--- config.mk ---
export PLATFORM = asap7
export DESIGN_NAME = mux_scan_sequencer_flat
export DESIGN_NICKNAME = d
export VERILOG_FILES = /design/src/rtl/mux_scan_sequencer_if.sv /design/src/rtl/mux_scan_sequencer.sv /design/src/flat_wrapper.sv
export SDC_FILE = /design/constraint.sdc
export NUM_CORES = 1
export LEC_CHECK = 0
export BUFFER_PORTS_ARGS = -buffer_cell BUFx2_ASAP7_75t_R
export CAP_MARGIN = 40
export CORE_UTILIZATION = 52
export CORNER = TC
export CTS_CLUSTER_DIAMETER = 50
export DETAILED_ROUTE_END_ITERATION = 16
export GPL_ROUTABILITY_DRIVEN = 0
export PLACE_DENSITY_LB_ADDON = 0.1
export SLEW_MARGIN = 20
export SYNTH_ARGS = -nofsm -noshare
export SYNTH_HDL_FRONTEND = slang
export SYNTH_SLANG_ARGS = --single-unit
export TNS_END_PERCENT = 10
--- constraint.sdc ---
# times in ps, capacitances in fF
create_clock -name clk -period 240 [get_ports clk]
set_input_delay 48 -clock clk [delete_from_list [all_inputs] [get_ports clk]]
set_output_delay 48 -clock clk [all_outputs]
set_load 2 [all_outputs]
--- src/rtl/mux_scan_sequencer_if.sv ---
// Handshake and select bundle between mux_scan_sequencer and its environment.
// The slave modport is the sequencer; the master modport is the driving side.
interface mux_scan_sequencer_if;
  logic       start;
  logic       stop;
  logic [3:0] ch_mask;
  logic       mux_out;
  logic       s1;
  logic       s2;
  logic [3:0] samples;
  logic       frame_valid;
  logic       frame_ready;
  logic       busy;

  modport master (
    output start, stop, ch_mask, mux_out, frame_ready,
    input  s1, s2, samples, frame_valid, busy
  );

  modport slave (
    input  start, stop, ch_mask, mux_out, frame_ready,
    output s1, s2, samples, frame_valid, busy
  );
endinterface

--- src/rtl/mux_scan_sequencer.sv ---
// Walks the 4:1 mux selects over enabled channels, dwells, samples and emits a frame.
// Define MUX_SCAN_CONTINUOUS_EN to rescan back-to-back after each accepted frame.
module mux_scan_sequencer #(
  parameter int unsigned DWELL = 4,
  parameter int unsigned CNT_W = 8
) (
  input logic                 clk,
  input logic                 rst,
  mux_scan_sequencer_if.slave bus
);

  typedef enum logic [1:0] {StIdle, StSettle, StSample, StDone} state_e;

  state_e           state;
  logic [CNT_W-1:0] cnt;
  logic [3:0]       mask;
  logic [1:0]       sel;
  logic [3:0]       samples;
  logic             frame_valid;
  logic             busy;
  logic [2:0]       first_new;
  logic [2:0]       next_en;

  // Returns {found, index} of the lowest set bit of m at or above position from.
  function automatic logic [2:0] first_from(input logic [3:0] m, input int from);
    logic [2:0] r;
    r = 3'b000;
    for (int i = 3; i >= 0; i--) begin
      if (m[i] && (i >= from)) r = {1'b1, 2'(i)};
    end
    return r;
  endfunction

  assign first_new = first_from(bus.ch_mask, 0);
  assign next_en   = first_from(mask, int'(sel) + 1);

  assign bus.s1          = sel[1];
  assign bus.s2          = sel[0];
  assign bus.samples     = samples;
  assign bus.frame_valid = frame_valid;
  assign bus.busy        = busy;

  always_ff @(posedge clk or posedge rst) begin
    if (rst) begin
      state       <= StIdle;
      cnt         <= '0;
      mask        <= '0;
      sel         <= '0;
      samples     <= '0;
      frame_valid <= 1'b0;
      busy        <= 1'b0;
    end else begin
      unique case (state)
        StIdle: begin
          if (bus.start && !bus.stop && first_new[2]) begin
            mask    <= bus.ch_mask;
            samples <= '0;
            sel     <= first_new[1:0];
            cnt     <= '0;
            busy    <= 1'b1;
            state   <= StSettle;
          end
        end
        StSettle: begin
          if (bus.stop) begin
            samples <= '0;
            sel     <= '0;
            cnt     <= '0;
            busy    <= 1'b0;
            state   <= StIdle;
          end else begin
            cnt <= cnt + CNT_W'(1);
            if (cnt == CNT_W'(DWELL - 1)) state <= StSample;
          end
        end
        StSample: begin
          if (bus.stop) begin
            samples <= '0;
            sel     <= '0;
            cnt     <= '0;
            busy    <= 1'b0;
            state   <= StIdle;
          end else begin
            samples[sel] <= bus.mux_out;
            if (next_en[2]) begin
              sel   <= next_en[1:0];
              cnt   <= '0;
              state <= StSettle;
            end else begin
              frame_valid <= 1'b1;
              state       <= StDone;
            end
          end
        end
        StDone: begin
          // Frame and selects stay frozen until the consumer takes it; stop is ignored here.
          if (bus.frame_ready) begin
            frame_valid <= 1'b0;
`ifdef MUX_SCAN_CONTINUOUS_EN
            mask <= bus.ch_mask;
            if (!bus.stop && first_new[2]) begin
              samples <= '0;
              sel     <= first_new[1:0];
              cnt     <= '0;
              state   <= StSettle;
            end else begin
              sel   <= '0;
              cnt   <= '0;
              busy  <= 1'b0;
              state <= StIdle;
            end
`else
            sel   <= '0;
            cnt   <= '0;
            busy  <= 1'b0;
            state <= StIdle;
`endif
          end
        end
        default: state <= StIdle;
      endcase
    end
  end

endmodule

--- src/flat_wrapper.sv ---
// flat-port wrapper written by rule: the top's interface ports become plain ports
module mux_scan_sequencer_flat 
#(
  parameter int unsigned DWELL = 4,
  parameter int unsigned CNT_W = 8
)
  (clk, rst, bus_start, bus_stop, bus_ch_mask, bus_mux_out, bus_frame_ready, bus_s1, bus_s2, bus_samples, bus_frame_valid, bus_busy);
  mux_scan_sequencer_if bus_i ();
  input logic clk;
  input logic rst;
  input wire logic [$bits(bus_i.start)-1:0] bus_start;
  input wire logic [$bits(bus_i.stop)-1:0] bus_stop;
  input wire logic [$bits(bus_i.ch_mask)-1:0] bus_ch_mask;
  input wire logic [$bits(bus_i.mux_out)-1:0] bus_mux_out;
  input wire logic [$bits(bus_i.frame_ready)-1:0] bus_frame_ready;
  output wire logic [$bits(bus_i.s1)-1:0] bus_s1;
  output wire logic [$bits(bus_i.s2)-1:0] bus_s2;
  output wire logic [$bits(bus_i.samples)-1:0] bus_samples;
  output wire logic [$bits(bus_i.frame_valid)-1:0] bus_frame_valid;
  output wire logic [$bits(bus_i.busy)-1:0] bus_busy;
  assign bus_i.start = bus_start;
  assign bus_i.stop = bus_stop;
  assign bus_i.ch_mask = bus_ch_mask;
  assign bus_i.mux_out = bus_mux_out;
  assign bus_i.frame_ready = bus_frame_ready;
  assign bus_s1 = bus_i.s1;
  assign bus_s2 = bus_i.s2;
  assign bus_samples = bus_i.samples;
  assign bus_frame_valid = bus_i.frame_valid;
  assign bus_busy = bus_i.busy;
  mux_scan_sequencer #(.DWELL(DWELL), .CNT_W(CNT_W)) u_core (.clk(clk), .rst(rst), .bus(bus_i));
endmodule
==> results of run 1 <==
## sequential cells by signal, indices dropped and copies added (netlist names)
name and cells:
u_core.bus.frame_valid 1, u_core.state 2, u_core.bus.samples 4, u_core.mask 3
u_core.sel 2, u_core.bus.busy 1, u_core.cnt 8
## worst register-to-register path, stage delays in order (launching register included)
cell and delay, ps:
DFFASRHQNx1 65, BUFx6f 24, INVx4 10, BUFx6f 16, OR3x1 30, OA211x2 47, AO21x1 27, NAND2x1 13
## final cells by class
type / count / area (um2) / share of cell area (%)
inverters: 22 / 1.094 / 4.094
clock buffers: 4 / 0.4228 / 1.583
tie cells: 21 / 0.9185 / 3.439
repair buffers: 49 / 4.593 / 17.19
flip-flops and latches: 21 / 7.961 / 29.80
multi-input cells: 96 / 10.44 / 39.08
well taps: 44 / 1.283 / 4.803
## cell families after synthesis
logic type      Yosys count
compound gates           42
fa+ha+maj                 1
buf+inv                  29
flops                    21
other cells               1
simple gates             52
## metrics by stage
stage                     hold slack [ps]  power, uW  worst slack (ps)
after CTS                           19.88      599.8            -7.176
after global routing                17.54      641.6            -12.23
final                               20.76      618.0            -6.913
after global placement              62.68      518.5            -10.25
after floorplan                     58.08      431.4           -0.6449
after detailed placement            63.23      523.9            -13.85
## per-layer routing
layer | part of all wire (%) | global-route usage [%] | up-vias
M1 | - | - | 611
M2 | 35 | 15.59 | 826
M3 | 53 | 16.72 | 82
M4 | 9.3 | 2.027 | 10
M5 | 2.1 | 1.997 | 0
M6 | 0 | 0 | 0
M7 | 0 | 0 | -
## worst paths after layout
| check | cells past startpoint | slack [ps] | endpoint | from |
|---|---|---|---|---|
| max in group asynchronous | 2 | 167 | u_core.bus.busy$_DFFE_PP0P_ | rst |
| min | 2 | 21 | u_core.bus.samples[3]$_DFFE_PP0P_ | bus_mux_out |
| min in group asynchronous | 2 | 39 | u_core.cnt[0]$_DFFE_PP0P_ | rst |
| max | 7 | -7 | u_core.bus.samples[1]$_DFFE_PP0P_ | u_core.state[1]$_DFFE_PP0P_ |
| min reg2reg | 1 | 61 | u_core.cnt[7]$_DFFE_PP0P_ | u_core.cnt[7]$_DFFE_PP0P_ |
| max reg2reg | 7 | -7 | u_core.bus.samples[1]$_DFFE_PP0P_ | u_core.state[1]$_DFFE_PP0P_ |
## report_power, final
part	internal (uW)	switching, uW
Clock	30.4	32.6
Sequential	123	17.4
Combinational	221	194
## cell usage in the layout (no fill, tap or decap), types with 3 or more instances in the layout
cell type / instances
OR3x1: 15
BUFx6f: 9
AND3x1: 4
INVx1: 18
AOI211x1: 4
BUFx3: 25
TIEHIx1: 21
AOI21x1: 3
OR2x2: 3
OA211x2: 3
BUFx2: 18
OA21x2: 11
NOR2x1: 4
NAND2x1: 14
AO21x1: 9
OR4x1: 4
OAI21x1: 5
DFFASRHQNx1: 21
## what timing repair did
action / in CTS / in global routing
cloned: 1 / 0
endpoints found under the hold margin: 0 / 0
endpoints found under the setup margin: 18 / 18
setup buffers: 2 / 2
resized for setup: 5 / 9
pin swaps: 4 / 7
==> metrics.txt, run 1 <==
status finished, violations left; violated checks negative setup slack; Root Driver BUFx2; H-tree depth 1; most area-consuming cells after synthesis DFFASRHQNx1 (39%), OR3x1 (6.5%), NAND2x1 (6.1%); peak per-stage delay on the critical path 65 ps; Critical path buffers and inverters 3; Max-Cap Viols 0; Max clock buf depth 2; worst slew pin tran 182.1 ps; Primary FF master, synth DFFASRHQNx1; die span in x 8.238 um; cell taking the most area after synthesis DFFASRHQNx1; Core Area 36.89 um2; Netlist Area Pre-Place just over 20 um2; Via density 5.949; total grt overflow 0; fin nets roughly 220; post-route ant nets 0; CP Max Fanout 7; DRT M2 WL between 100 and 150 um; Seq/Total Area, Yosys ~39%; crit path kind reg -> reg; synthesized-area fraction occupied by and/or/nand/nor cells 25.50%; share of the synthesized area in the top cell type around two fifths; synth unique cells 33; fin crit period 246.9 ps; fin util 72.41%; Num CTS Buffers 3; Setup crit start kind flop; I/O Buffers 17; Iter 0 DRT Violations 36; Placed Cells around 250; adder-cell share of the synthesized area less than 1%; drt pass-1 iters 3; Core Rows 22; Die Ht 8.238 um; Yosys warnings 1; CTS tree built; P_leak 0.02042 uW; Slew Viols, Final 0; routed wl M4 36 um; Clock Latency Late Sink 48 ps; DRC viols 0; final design area excluding fillers about 27 um2; Peak VDD IR 6980 uV; detailed placer's ending HPWL 296.4 um; wire length of the first global-routing pass 646 um; critical path's slowest cell DFFASRHQNx1; aggregate global-route resource usage 7.521%; cell count after synthesis 146; arrival time worst endpoint approximately 280 ps; Sink Count 21; post-route setup slack -6.913 ps; # setup viols final 8; Inserted Diodes 0; Cell Area, Placed 25.49 um2; routed wire length 387 um; cts-stage hold buffer count 0; period utilisation layout 102.9%; Total Neg Setup Slack -27.38 ps; Filler cells between 150 and 200; flops & latches, synth 21; Slew Limit Headroom 43.10%; clock skew 5.267 ps; xor-xnor portion of the synthesized cell area 0%; vias in the first global route 1512; most frequent CP cell BUFx6f; WL M3 207 um; # IOs 18; CTS clk-pin slew, worst paths 36 ps; Cell Pwr Density 23140 nW/um2; Fin. Hold Viols 0; mean routed wirelength per cell 1.506 um; pin count of the biggest net entering global routing 22; Initial Util 54.86%; CP required between 200 and 300 ps; most frequent cell after synthesis DFFASRHQNx1; FMAX 4050 MHz; FFs w/ async S/R, synth 100.0%; largest family of logic cells by synthesized area simple AND/OR/NAND/NOR gates; Cell Chain, Critical Path BUFx6f > INVx4 > BUFx6f > OR3x1 > OA211x2 > AO21x1 > NAND2x1; fin cells 257; critical path endpoint category flop; HP Class in -> reg; Top Family by Delay on Critical Path compound AO/OA/AOI/OAI gates; RSZ-0062 raised after global routing yes; Syn Area/Cell between 0.1 and 0.15 um2; Compound-Gate Fraction of Synth Area 24.14%; share of post-route cells with drive strength above 1 40.85%; top cells by count, synth DFFASRHQNx1 (21), INVx1 (19), OR3x1 (15); DIE AREA 67.86 um2; total number of vias 1529; Area growth, synth to finish 31.99%
Power figures use the tool's default switching activity.
==> run 2, diff against run 1 <==
--- a/config.mk
+++ b/config.mk
@@ -7,7 +7,9 @@
 export LEC_CHECK = 0
 export BUFFER_PORTS_ARGS = -buffer_cell BUFx2_ASAP7_75t_R
 export CAP_MARGIN = 40
-export CORE_UTILIZATION = 52
+export CELL_PAD_IN_SITES_DETAIL_PLACEMENT = 1
+export CELL_PAD_IN_SITES_GLOBAL_PLACEMENT = 1
+export CORE_UTILIZATION = 42
 export CORNER = TC
 export CTS_CLUSTER_DIAMETER = 50
 export DETAILED_ROUTE_END_ITERATION = 16
==> metrics.txt, run 2 (synthesis gave the netlist of run 1 again) <==
Cell Pwr Density 22270 nW/um2 (-3.8%); Sink Count 21 (unchanged); routed wire length 425 um (+9.8%); P_leak 0.02010 uW (-1.6%); worst reg2reg startpoint u_core.state[0]$_DFFE_PP0P_; clock skew 4.143 ps (-1.124 ps); mean routed wirelength per cell 1.610 um (+6.9%); arrival time worst endpoint 280 ps (about the same); Setup crit start kind flop; I/O Buffers 17 (unchanged); CTS tree built; Max clock buf depth 2 (unchanged); violated checks negative setup slack; Filler cells 358 (+80%); wire length of the first global-routing pass 706 um (+9.3%); Clock Latency Late Sink 48 ps (about the same); Slew Viols, Final 0 (unchanged); Tot Pwr 596.0 uW (-3.6%); R2R cell count 5 (-2); post-route ant nets 0 (unchanged); H-tree depth 1 (unchanged); Via density 5.742 (-3.5%); vias in the first global route 1516 (+0.26%); detailed placer's ending HPWL 333.5 um (+13%); Max-Cap Viols 0 (unchanged); CP required 271 ps (about the same); R2R setup slack -9 ps (-2 ps); total number of vias 1516 (-0.85%); CP Max Fanout 5 (-2); fin nets 225 (+0.45%); FMAX 4023 MHz (-0.67%); aggregate global-route resource usage 6.991% (-0.53 points); HP Class in -> async; Slew Limit Headroom 64.32% (+21 points); Inserted Diodes 0 (unchanged); register bank with the most flops u_core.cnt; most common cell after layout, fill and taps aside BUFx3; DIE AREA 79.94 um2 (+18%); Die Ht 8.941 um (+8.5%); die span in x 8.941 um (+8.5%); Core Rows 25 (+14%); share of post-route cells with drive strength above 1 41.12% (+0.28 points); Peak VDD IR 3885 uV (-44%); RSZ-0062 raised after global routing yes; # IOs 18 (unchanged); crit path kind reg -> reg; status finished, violations left; pin count of the biggest net entering global routing 15 (-32%); flip-flop count of the largest register after layout 8 (unchanged); post-route setup slack -8.577 ps (-1.664 ps); top flop regs u_core.cnt x8, u_core.bus.samples x4, u_core.mask x3; Fin. Hold Viols 0 (unchanged); critical path endpoint category flop; Iter 0 DRT Violations 41 (+14%); cts-stage hold buffer count 0 (unchanged); CTS clk-pin slew, worst paths 38 ps (+2 ps); drt pass-1 iters 2 (-1); Place WS -11.05 ps (+2.798 ps); Root Driver BUFx2; Num CTS Buffers 3 (unchanged); R2R Path End u_core.bus.samples[2]$_DFFE_PP0P_; fin crit period 248.6 ps (+1.664 ps); Initial Util 43.37% (-11 points); Area growth, synth to finish 32.28%; worst slew pin tran 114.2 ps (-67.92 ps); total grt overflow 0 (unchanged); period utilisation layout 103.6% (+0.69 points); Core Area 46.66 um2 (+26%); # setup viols final 12 (+4); most frequent cells in the layout BUFx3 (28), DFFASRHQNx1 (21), TIEHIx1 (21); DRC viols 0 (unchanged)
-- run 2: changes by cell type in the layout (fill, tap and decap cells not counted), sizes merged --
| cell | delta |
|---|---|
| BUF | +1 |
-- run 2: area by class of cell --
class	instances	area (um2)	area share, %
multi-input cells	96	10.48	39.16
flip-flops and latches	21	7.961	29.74
repair buffers	50	4.564	17.05
well taps	50	1.458	5.447
inverters	22	1.094	4.085
tie cells	21	0.9185	3.431
clock buffers	4	0.2916	1.089
-- run 2: how the worst max path moves through the flow --
stage               cells after the start  slack [ps]                         from                                 to
global placement                        6          -9               bus_ch_mask[0]        u_core.state[1]$_DFFE_PP0P_
detailed placement                      6         -11               bus_ch_mask[0]        u_core.state[1]$_DFFE_PP0P_
CTS                                     5         -11  u_core.state[0]$_DFFE_PP0P_  u_core.bus.samples[2]$_DFFE_PP0P_
global route                            5         -15  u_core.state[0]$_DFFE_PP0P_  u_core.bus.samples[1]$_DFFE_PP0P_
floorplan                               7        -0.6    u_core.sel[0]$_DFFE_PP0P_          u_core.cnt[2]$_DFFE_PP0P_
finish                                  5          -9  u_core.state[0]$_DFFE_PP0P_  u_core.bus.samples[2]$_DFFE_PP0P_
-- run 2: critical path, stage by stage (launching register included) --
cell and delay (ps):
DFFASRHQNx1 84, BUFx3 31, OR3x1 31, OA211x2 46
AO21x1 27, NAND2x1 11
-- run 2: what timing repair did --
| action | in CTS | in global routing |
|---|---|---|
| setup buffers | 3 | 0 |
| resized for setup | 8 | 5 |
| setup endpoints to repair | 17 | 18 |
| pin swaps | 13 | 2 |
| cloned | 1 | 0 |
-- run 2: routing by layer --
metal	GRT usage [%]	up-vias	wire length [um]
M5	1.429	0	8
M4	1.941	13	21
M7	0	-	0
M1	-	613	-
M2	14.86	842	168
M3	15.46	48	226
M6	0	0	0
-- run 2: metrics by stage --
| stage | util, % | cell area [um2] | cells | hold slack [ps] | setup TNS (ps) |
|---|---|---|---|---|---|
| 5_1_grt | 57.38 | 26.77 | 264 | 17.29 | -187.6 |
| 4_1_cts | 57.16 | 26.67 | 264 | 18.93 | -68.41 |
| 6_report | 57.38 | 26.77 | 264 | 18.86 | -59.70 |
| 3_3_place_gp | 55.31 | 25.81 | 257 | 63.32 | -55.02 |
| 3_5_place_dp | 55.31 | 25.81 | 257 | 65.22 | -82.29 |
| 2_1_floorplan | - | 21.21 | 166 | 58.08 | -0.6449 |
-- run 2: report_power, final --
| group | leakage [uW] | internal (uW) | switching (uW) |
|---|---|---|---|
| clock | 0.000273 | 17.1 | 32.6 |
| combinational | 0.0165 | 212 | 190 |
| sequential | 0.00330 | 123 | 21.9 |
| total | 0.0201 | 352 | 244 |
==> run 3, diff against run 2 <==
--- a/config.mk
+++ b/config.mk
@@ -5,6 +5,7 @@
 export SDC_FILE = /design/constraint.sdc
 export NUM_CORES = 1
 export LEC_CHECK = 0
+export ABC_CLOCK_PERIOD_IN_PS = 240
 export BUFFER_PORTS_ARGS = -buffer_cell BUFx2_ASAP7_75t_R
 export CAP_MARGIN = 40
 export CELL_PAD_IN_SITES_DETAIL_PLACEMENT = 1
@@ -14,7 +15,7 @@
 export CTS_CLUSTER_DIAMETER = 50
 export DETAILED_ROUTE_END_ITERATION = 16
 export GPL_ROUTABILITY_DRIVEN = 0
-export PLACE_DENSITY_LB_ADDON = 0.1
+export PLACE_DENSITY = 0.78
 export SLEW_MARGIN = 20
 export SYNTH_ARGS = -nofsm -noshare
 export SYNTH_HDL_FRONTEND = slang
==> metrics.txt, run 3 (synthesis gave the netlist of run 1 again) <==
Min Hold Slack 19.06 ps (+0.2063 ps); CTS tree built; peak per-stage delay on the critical path 68 ps (-17 ps); drt pass-1 iters 3 (+1); switching portion of total power 41.91% (+0.91 points); Initial Util 43.37% (unchanged); Via density 6.130 (+6.8%); Core Area 46.66 um2 (unchanged); period utilisation layout 103.4% (-0.21 points); Int Pwr 341.9 uW (-2.8%); Logic pwr share 67.8% (+0.4 points); Tot Pwr 588.6 uW (-1.2%); most common cell after layout, fill and taps aside BUFx3; flip-flop count of the largest register after layout 8 (unchanged); Flop pwr share 23.8% (-0.5 points); FMAX 4031 MHz (+0.20%); Iter 0 DRT Violations 38 (-7.3%); R2R setup slack -8 ps (about the same); top flop regs u_core.cnt x8, u_core.bus.samples x4, u_core.mask x3; mean routed wirelength per cell 1.732 um (+7.6%); R2R Path End u_core.bus.samples[1]$_DFFE_PP0P_; detailed placer's ending HPWL 338 um (+1.3%); crit path kind reg -> reg; Filler cells 354 (-1.1%); Inserted Diodes 0 (unchanged); Setup crit start kind flop; most frequent CP cell BUFx3; Fin. Hold Viols 0 (unchanged); P_leak 0.01939 uW (-3.5%); Max clock buf depth 2 (unchanged); arrival time worst endpoint 279 ps (about the same); Placed Cells 252 (-1.9%); Cell Chain, Critical Path BUFx3 > BUFx3 > OR3x1 > OA211x2 > AO21x1 > NAND2x1; Area growth, synth to finish 31.12%; Core Rows 25 (unchanged); CP required 271 ps (about the same); vias in the first global route 1580 (+4.2%); I/O Buffers 17 (unchanged); Clock Latency Late Sink 48 ps (about the same); post-route ant nets 0 (unchanged); status finished, violations left; Slew Viols, Final 0 (unchanged); H-tree depth 1 (unchanged); RSZ-0062 raised after global routing yes; wire length of the first global-routing pass 710 um (+0.57%); total number of vias 1600 (+5.5%); Max-Cap Viols 0 (unchanged); routed wire length 452 um (+6.4%); HP Class in -> reg; Die Ht 8.941 um (unchanged); Root Driver BUFx2; critical path endpoint category flop; clock skew 4.483 ps (+0.3400 ps); most frequent cells in the layout BUFx3 (25), DFFASRHQNx1 (21), TIEHIx1 (21); fin cells 261 (-1.1%); hold path depth 2; Sink Count 21 (unchanged); DIE AREA 79.94 um2 (unchanged); Slew Limit Headroom 78.27% (+14 points); Reg area 7.961 um2 (unchanged); area of the multi-input gates 10.80 um2 (+3.1%); hold_sp bus_mux_out; # setup viols final 7 (-5); die span in x 8.941 um (unchanged); critical path's slowest cell DFFASRHQNx1; share of post-route cells with drive strength above 1 41.23% (+0.11 points); pin count of the biggest net entering global routing 22 (+7); aggregate global-route resource usage 7.045% (+0.054 points); register bank with the most flops u_core.cnt; violated checks negative setup slack; Total Neg Setup Slack -33.67 ps (+26.03 ps); DRC viols 0 (unchanged); post-route setup slack -8.077 ps (+0.5006 ps); Clock power frac 8.4% (about the same); R2R cell count 6 (+1); fin nets 222 (-1.3%); # IOs 18 (unchanged); CP Max Fanout 5 (unchanged); Hold Path Sink u_core.bus.samples[3]$_DFFE_PP0P_; Num CTS Buffers 3 (unchanged); Cell Pwr Density 22180 nW/um2 (-0.38%); fin crit period 248.1 ps (-0.5006 ps); worst slew pin tran 69.54 ps (-44.62 ps); CTS clk-pin slew, worst paths 36 ps (about the same); fin util 56.88% (-0.50 points); total grt overflow 0 (unchanged); worst reg2reg startpoint u_core.state[0]$_DFFE_PP0P_; Peak VDD IR 4996 uV (+29%); P_sw 246.7 uW (+0.96%)
[run 3: worst max path at each step]
| stage | from | to | slack (ps) | depth (start not counted) |
|---|---|---|---|---|
| after detailed placement | u_core.state[0]$_DFFE_PP0P_ | u_core.state[1]$_DFFE_PP0P_ | -17 | 5 |
| after CTS | u_core.sel[0]$_DFFE_PP0P_ | u_core.sel[1]$_DFFE_PP0P_ | -8 | 6 |
| after floorplan | u_core.sel[0]$_DFFE_PP0P_ | u_core.cnt[2]$_DFFE_PP0P_ | -0.6 | 7 |
| final | u_core.state[0]$_DFFE_PP0P_ | u_core.bus.samples[1]$_DFFE_PP0P_ | -8 | 6 |
| after global routing | u_core.state[0]$_DFFE_PP0P_ | u_core.bus.samples[1]$_DFFE_PP0P_ | -14 | 6 |
| after global placement | bus_ch_mask[0] | u_core.state[1]$_DFFE_PP0P_ | -9 | 6 |
[run 3: what timing repair did]
action	in CTS	in global routing
endpoints found under the setup margin	18	18
setup buffers	3	0
pin swaps	8	7
hold buffers	0	0
gates cloned	0	2
gates resized for setup	2	7
[run 3: metal layers]
layer	global-route usage, %	vias to the layer above	wire length, um
M1	-	610	-
M2	14.36	906	168
M3	15.95	73	244
M4	1.889	11	29
M5	1.703	0	10
M6	0	0	0
M7	0	-	0
[run 3: through the flow]
| stage | setup slack, ps | cell area [um2] |
|---|---|---|
| after floorplan | -0.6449 | 21.21 |
| after global placement | -8.789 | 25.37 |
| after detailed placement | -17.11 | 25.37 |
| after CTS | -7.632 | 26.00 |
| after global routing | -14.31 | 26.54 |
| final | -8.077 | 26.54 |
[run 3: area by class of cell]
cell class | instances | area share [%]
clock buffers | 4 | 1.099
inverters | 22 | 3.956
multi-input cells | 97 | 40.71
flip-flops and latches | 21 | 30.00
well taps | 50 | 5.495
tie cells | 21 | 3.462
repair buffers | 46 | 15.27
[run 3: critical path, delay by kind of cell (launching register included)]
family / cells / cell delay [ps]
buf+inv: 2 / 47
flops: 1 / 68
compound gates: 2 / 74
simple gates: 2 / 43
[run 3: power by group through the flow]
stage | Combinational, uW | Sequential (uW) | Clock [uW]
after global placement | 352 | 149 | 0
final | 399 | 140 | 49.4
after CTS | 382 | 140 | 50.0
after detailed placement | 358 | 150 | 0
after floorplan | 286 | 146 | 0
after global routing | 416 | 142 | 53.0
